### config.mk
export PLATFORM = ihp-sg13g2
export DESIGN_NAME = multi_pulse_generator
export DESIGN_NICKNAME = d
export VERILOG_FILES = /design/src/rtl/multi_pulse_generator.sv
export SDC_FILE = /design/constraint.sdc
export NUM_CORES = 1
export LEC_CHECK = 0
export BUFFER_PORTS_ARGS = -buffer_cell sg13g2_buf_2
export CAP_MARGIN = 20
export CORE_MARGIN = 17
export CORE_UTILIZATION = 60
export DETAILED_ROUTE_END_ITERATION = 8
export HOLD_SLACK_MARGIN = 0.06
export MAX_ROUTING_LAYER = Metal4
export PLACE_DENSITY = 0.95
export SLEW_MARGIN = 20
export SYNTH_ARGS = -nofsm -noshare
export SYNTH_HDL_FRONTEND = slang
export SYNTH_SLANG_ARGS = --single-unit
### constraint.sdc
create_clock -name clk -period 2 [get_ports clk]
set_clock_uncertainty 0.1 [all_clocks]
set_input_delay 0.1 -clock clk [delete_from_list [all_inputs] [get_ports clk]]
set_output_delay 0.1 -clock clk [all_outputs]
set_load 0.05 [all_outputs]
### src/rtl/multi_pulse_generator.sv
// Independent per-channel periodic/one-shot pulse generators with period/width shadowed to period boundaries.
// Latency: first out/wrap cycle one clk after enable or start; no flow control, ena freezes all state.
module multi_pulse_generator #(
  parameter int N        = 8,
  parameter int CHANNELS = 4
) (
  input  logic                  clk,
  input  logic                  rst,
  input  logic                  ena,
  input  logic [CHANNELS-1:0]   ch_ena,
  input  logic [CHANNELS-1:0]   mode,
  input  logic [CHANNELS-1:0]   start,
  input  logic [CHANNELS*N-1:0] ticks,
  input  logic [CHANNELS*N-1:0] width,
  output logic [CHANNELS-1:0]   out,
  output logic [CHANNELS-1:0]   wrap,
  output logic [CHANNELS-1:0]   busy
);

  typedef enum logic {IDLE, RUN} state_t;

  for (genvar c = 0; c < CHANNELS; c++) begin : g_ch
    state_t         state;
    logic [N-1:0]   counter;
    logic [N-1:0]   tk_s;
    logic [N-1:0]   wd_s;
    logic           mode_s;

    always_ff @(posedge clk) begin
      if (rst) begin
        state   <= IDLE;
        counter <= '0;
        tk_s    <= '0;
        wd_s    <= '0;
        mode_s  <= 1'b0;
      end else if (ena) begin
        if (!ch_ena[c]) begin
          state   <= IDLE;
          counter <= '0;
        end else if (state == IDLE) begin
          if (!mode[c] || start[c]) begin
            state   <= RUN;
            counter <= '0;
            tk_s    <= ticks[c*N +: N];
            wd_s    <= width[c*N +: N];
            mode_s  <= mode[c];
          end
        end else if (counter != tk_s) begin
          counter <= counter + N'(1);
        end else if (!mode_s) begin
          // Period boundary: the only point where new settings are adopted.
          counter <= '0;
          tk_s    <= ticks[c*N +: N];
          wd_s    <= width[c*N +: N];
          mode_s  <= mode[c];
        end else begin
          state   <= IDLE;
          counter <= '0;
        end
      end
    end

    assign busy[c] = (state == RUN);
    assign out[c]  = (state == RUN) && (counter < wd_s);
    assign wrap[c] = (state == RUN) && (counter == tk_s);
  end

endmodule

==> flow_summary.ini, run 1 <==
[run_status]
outcome = finished with violations
violations = max-fanout violations

[timing]
finalSetupTns_ns = 0
drv_slew = 0
worst_pin_slew_ns = 0.314
fmax_mhz = 515
relSlewSlack = 0.875
hold_viol = 0
layout_min_cycle_time_ns = 1.94
fin_crit_sh = 0.971
holdWs_ns = 0.0888
setup_viol = 0
drv_fanout = 1
layout_setup_ws_ns = 0.0581

[synthesis]
synth_top_area_frac = 0.447
synth_seq_cells = 104
netlist_instances = 736
yosys_warnings = 1
avgSynthCellArea_sq_um = 15.5
yosysSeqAreaShare = 0.447
synth_area_sq_um = 11400
synth_top_flop_cell = dfrbpq_1
yosysMostFrequentCell = dfrbpq_1
synth_area_leader_cell = dfrbpq_1
yosys-top-cells-count = dfrbpq_1 (104), a21oi_1 (94), nand2b_1 (86)
synth_cell_types = 37
ys_top_cells_by_area = dfrbpq_1 (45%), a21oi_1 (7.5%), nand2b_1 (6.9%)

[clock_tree]
h-tree-depth = 4
cts_tree = done
clockRootBuffer = buf_4
clock_sinks = 104
clk_pin_slew_ns = 0.04
clock_latency_ns = 0.34
cts.path.max_buffers = 2
numCtsBuffers = 17

[pwr]
intPower_mw = 3.77
p_comb_frac = 0.113
power_density_nw_per_um2 = 321
power_frac_clock = 0.251
total_leakage_power_nw = 345
irDropWorstVdd_mv = 5.89
power_frac_seq = 0.635
power_switching_share = 0.181
power.total_mw = 4.60
p_sw_mw = 0.833

[die]
taps = 0
die_height_microns = 172
initial_core_util = 0.627
die_x_microns = 172
coreArea_sq_um = 18200
num_rows = 35
dieArea_sq_um = 29500
ios = 91

[cells_and_area]
fillers = 697
fin_area_sq_um = 14400
fin_nets = 1104
drive_gt1_frac = 0.153
diodes = 0
area_growth_pct = 26.1
multi_input_area_sq_um = 5220
seq_area_sq_um = 5110

[worst_setup_path]
timing.rr.end = g_ch[2].wd_s[5]
timing.reg2reg.setup_slack_ns = 0.06
worstSetupEndpoint = g_ch[2].wd_s[5]
critical-path-slowest-cell = dlygate4sd3_1
cp_common_cell = buf_1
crit_required_ns = 2.13
path_class = reg -> reg
crit_path_cell_trace = xor2_1 -> nor4_2 -> buf_1 -> nand3b_1 -> a21oi_2 -> buf_2 -> buf_1 -> nand2b_1 -> a21oi_1 -> dlygate4sd3_1
rr_worst_depth = 10
worstPathMaxFanout = 7
crit_path_max_incr_delay_ns = 0.39
end_kind = register
cp-startpoint = g_ch[2].counter[6]
r2r_start = g_ch[2].counter[6]
cp-start-kind = register
arrival_ns = 2.07

[job]
cap_violations = 0

[route]
drc_errors = 0
wirelength_microns = 25000
num_vias = 6156
wire_per_inst_microns = 24.2
drtIter0Drc = 511
drtPass1Iterations = 7
vias_per_cell = 5.97
drtAntennaViolNets = 0

[worst_hold_path]
min_path_type = in -> reg

[placed_design]
portBuffers = 90
hpwl_microns = 15700
postPlaceCellArea_sq_um = 12400
place_congestion = 0.611
preCtsSetupSlack_ns = 0.400

[global_routing]
grt_usage = 0.161
grt_pass1_vias = 6084
antenna_found_initial = 0
grt_first_pass_wirelength_microns = 39700
grt_remaining_overflow = 0
grt_max_degree = 17
power by group through the flow:
stage	combinational [mW]	clock (mW)	sequential [mW]
2_1_floorplan	0.303	0	2.94
3_3_place_gp	0.376	0	2.95
3_5_place_dp	0.386	0	2.95
4_1_cts	0.489	1.16	2.92
5_1_grt	0.564	1.25	2.93
6_report	0.522	1.16	2.93
how the worst min path moves through the flow:
stage                         start            endpoint  slack, ns  cells after the start
after detailed placement  width[13]     g_ch[1].wd_s[5]       0.17                      3
final                      start[0]  g_ch[0].counter[2]       0.09                      6
after CTS                  start[2]  g_ch[2].counter[5]       0.06                      5
after floorplan            ticks[0]     g_ch[0].tk_s[0]        0.1                      2
after global placement     ticks[8]     g_ch[1].tk_s[0]       0.17                      3
after global routing       start[0]  g_ch[0].counter[2]       0.07                      6
final cells by class:
class | count | share of cell area
clock buffer | 17 | 0.0273
multi-input combinational | 529 | 0.363
clock inverter | 8 | 0.00303
timing repair buffer | 226 | 0.181
tie | 104 | 0.0526
inverter | 43 | 0.0164
sequential | 104 | 0.356
per-layer routing:
| layer | vias up | wire length, microns | track usage |
|---|---|---|---|
| Metal5 | - | 0 | - |
| Metal3 | 354 | 9380 | 0.152 |
| Metal4 | 0 | 1880 | 0.00354 |
| Metal2 | 2763 | 13700 | 0.329 |
| Metal1 | 3039 | - | - |
sequential cells by signal, summed over array words and instances (netlist names):
name and count:
g_ch.counter 32, g_ch.mode_s 4, g_ch.state 4, g_ch.tk_s 32, g_ch.wd_s 32
kinds of logic (layout without fill, tap and decap cells):
family / Yosys count / count (layout) / synth area share
simple gates: 321 / 321 / 0.262
flops: 104 / 104 / 0.447
other cells: 1 / 104 / 0.000637
xor+xnor: 32 / 32 / 0.0408
mux: 1 / 1 / 0.00159
buf+inv: 102 / 294 / 0.0938
compound gates: 175 / 175 / 0.154
critical path: cells and delay by family (launching register included):
| kind | cells | cell delay [ns] |
|---|---|---|
| buffers and inverters | 4 | 0.80 |
| AO/OA/AOI/OAI | 2 | 0.18 |
| XOR/XNOR | 1 | 0.12 |
| flip-flops | 1 | 0.21 |
| AND/OR/NAND/NOR | 3 | 0.42 |
cells in the final DEF (no fill, tap or decap), types with 20 or more instances in the layout:
| cell type | count |
|---|---|
| buf_1 | 46 |
| o21ai_1 | 37 |
| nand2_1 | 71 |
| buf_2 | 92 |
| nor3_1 | 21 |
| nor2_1 | 26 |
| a21oi_1 | 94 |
| nand3_1 | 25 |
| nand2_2 | 20 |
| dfrbpq_1 | 93 |
| inv_1 | 50 |
| tiehi | 104 |
| nand2b_1 | 86 |
| dlygate4sd3_1 | 87 |
stage by stage:
stage | utilization | std cells
6_report | 0.791 | 1031
5_1_grt | 0.791 | 1031
4_1_cts | 0.787 | 1025
2_1_floorplan | - | 839
3_5_place_dp | 0.684 | 912
3_3_place_gp | 0.684 | 912
timing repair:
item,4_1_cts,5_1_grt
resized for setup,0,14
endpoints found under the hold margin,87,1
hold buffers,88,1
endpoints found under the setup margin,0,4
setup buffers,0,6
Power figures use the tool's default switching activity.
==> run 2: changes to the inputs <==
Settings changed: CORE_UTILIZATION 60 to 38, PLACE_DENSITY 0.95 to 0.68.
==> run 2 against run 1 <==
Compared with the run above: the flow still finishes with violations (max-fanout violations); largest cell class unchanged; fmax rose by 8.0%; core utilization fell by 30 points; count of clock-buffer cells in the layout did not move; worst setup slack improved by 0.14 ns.
==> flow_summary.ini, run 2 (synthesized netlist as in run 1, its figures left out) <==
[pwr]
total_leakage_power_nw = 1020
power_frac_clock = 0.350
power.total_mw = 5.25
power_frac_seq = 0.558
power_switching_share = 0.170
irDropWorstVdd_mv = 10.3
p_comb_frac = 0.093
p_sw_mw = 0.893
intPower_mw = 4.36
power_density_nw_per_um2 = 361

[timing]
layout_min_cycle_time_ns = 1.80
fin_crit_sh = 0.899
fmax_mhz = 556
drv_slew = 0
rsz0062_at_grt = no
setup_viol = 0
hold_viol = 0
finalSetupTns_ns = 0
worst_pin_slew_ns = 0.293
layout_setup_ws_ns = 0.202
drv_fanout = 1
relSlewSlack = 0.883

[clock_tree]
clock_latency_ns = 0.31
clock_sinks = 104
clk_pin_slew_ns = 0.03
cts_resized = 0
cts_tree = done
h-tree-depth = 4
numCtsBuffers = 17
clockRootBuffer = buf_8
cts.path.max_buffers = 2

[worst_setup_path]
crit_path_cell_trace = xor2_1 -> nor4_2 -> nand3b_1 -> a21oi_2 -> buf_1 -> nand2_1 -> a21oi_1 -> dlygate4sd3_1
path_class = reg -> reg
timing.reg2reg.setup_slack_ns = 0.20
path_depth = 8
rr_worst_depth = 8
crit_required_ns = 2.08
cp-start-kind = register
end_kind = register
arrival_ns = 1.88
cp-startpoint = g_ch[2].counter[5]
cp.buffers_inverters = 2
cp_top_family = buffers and inverters
worstPathMaxFanout = 7
worstSetupEndpoint = g_ch[2].wd_s[6]
crit_path_max_incr_delay_ns = 0.38
timing.rr.end = g_ch[2].wd_s[6]
critical-path-slowest-cell = dlygate4sd3_1
r2r_start = g_ch[2].counter[5]

[run_status]
violations = max-fanout violations
outcome = finished with violations

[global_routing]
antenna_found_initial = 0
grt_pass1_vias = 5721
grt_usage = 0.0967
grt_max_degree = 17
grt_remaining_overflow = 0
grt_first_pass_wirelength_microns = 35300

[cells_and_area]
fillers = 1690
fin_nets = 1093
final_cells = 1020
drive_gt1_frac = 0.142
top_regs = g_ch.counter: 32 flops, g_ch.tk_s: 32 flops, g_ch.wd_s: 32 flops
area_growth_pct = 27.6
diodes = 0
final_cell_mix = dfrbpq_1 (104), tiehi (104), a21oi_1 (94)
final_util = 0.495

[die]
initial_core_util = 0.387
die_height_microns = 207
coreArea_sq_um = 29400
num_rows = 45
ios = 91
die_x_microns = 207
taps = 0
dieArea_sq_um = 42900

[job]
cap_violations = 0

[placed_design]
place_congestion = 0.631
preCtsSetupSlack_ns = 0.417
hpwl_microns = 16400
dpl.cell_count = 916
portBuffers = 90

[route]
wire_per_inst_microns = 21.3
wirelength_microns = 21700
routedLengthmetal2_microns = 12300
drtAntennaViolNets = 0
dr_wl_metal3_microns = 8980
drc_errors = 0
num_vias = 5550
drtPass1Iterations = 4
drtIter0Drc = 274
vias_per_cell = 5.44
wl_metal4_microns = 410

[worst_hold_path]
min_path_type = in -> reg
## run 2: final cells by class
| type | count | area (sq um) | share of cell area |
|---|---|---|---|
| Clock buffer | 17 | 749 | 0.0515 |
| Sequential cell | 104 | 5090 | 0.350 |
| Timing Repair Buffer | 215 | 2440 | 0.168 |
| Clock inverter | 8 | 43.5 | 0.00300 |
| Multi-Input combinational cell | 529 | 5220 | 0.359 |
| Tie cell | 104 | 755 | 0.0519 |
| Inverter | 43 | 236 | 0.0162 |
## run 2: what timing repair did
item | 4_1_cts | 5_1_grt
hold buffers | 79 | 0
hold endpoints to repair | 77 | 0
setup buffers | 0 | 0
## run 2: worst min path at each step
stage / to / slack, ns / from / cells after the start
finish: g_ch[1].tk_s[2] / 0.09 / ch_ena[1] / 5
global route: g_ch[1].tk_s[2] / 0.1 / ch_ena[1] / 5
CTS: g_ch[1].tk_s[2] / 0.08 / ch_ena[1] / 5
detailed placement: g_ch[1].tk_s[6] / 0.17 / ticks[14] / 3
global placement: g_ch[0].tk_s[0] / 0.17 / ticks[0] / 3
floorplan: g_ch[0].tk_s[0] / 0.1 / ticks[0] / 2
## run 2: per-layer routing
metal / part of all wire / global-route usage / vias up
Metal1: - / - / 3013
Metal4: 0.019 / 0 / 0
Metal2: 0.57 / 0.182 / 2465
Metal3: 0.41 / 0.106 / 72
Metal5: 0 / - / -
## run 2: tightest hold or removal path, cell delays in order
cell and delay (ns):
buf_2 0.07, nand3b_1 0.06, a21oi_2 0.06, nand2b_1 0.08, a21oi_1 0.07
## run 2: power by group through the flow
stage	logic (mW)	clock network (mW)	registers, mW
floorplan	0.303	0	2.94
global placement	0.386	0	2.96
detailed placement	0.389	0	2.96
CTS	0.482	1.88	2.93
global route	0.536	1.96	2.93
finish	0.487	1.84	2.93
## run 2: through the flow
stage | hold WS, ns | instance area (sq um)
after global placement | 0.168 | 12500
after global routing | 0.0992 | 14500
after CTS | 0.0780 | 14500
final | 0.0925 | 14500
after detailed placement | 0.171 | 12500
after floorplan | 0.0989 | 12100
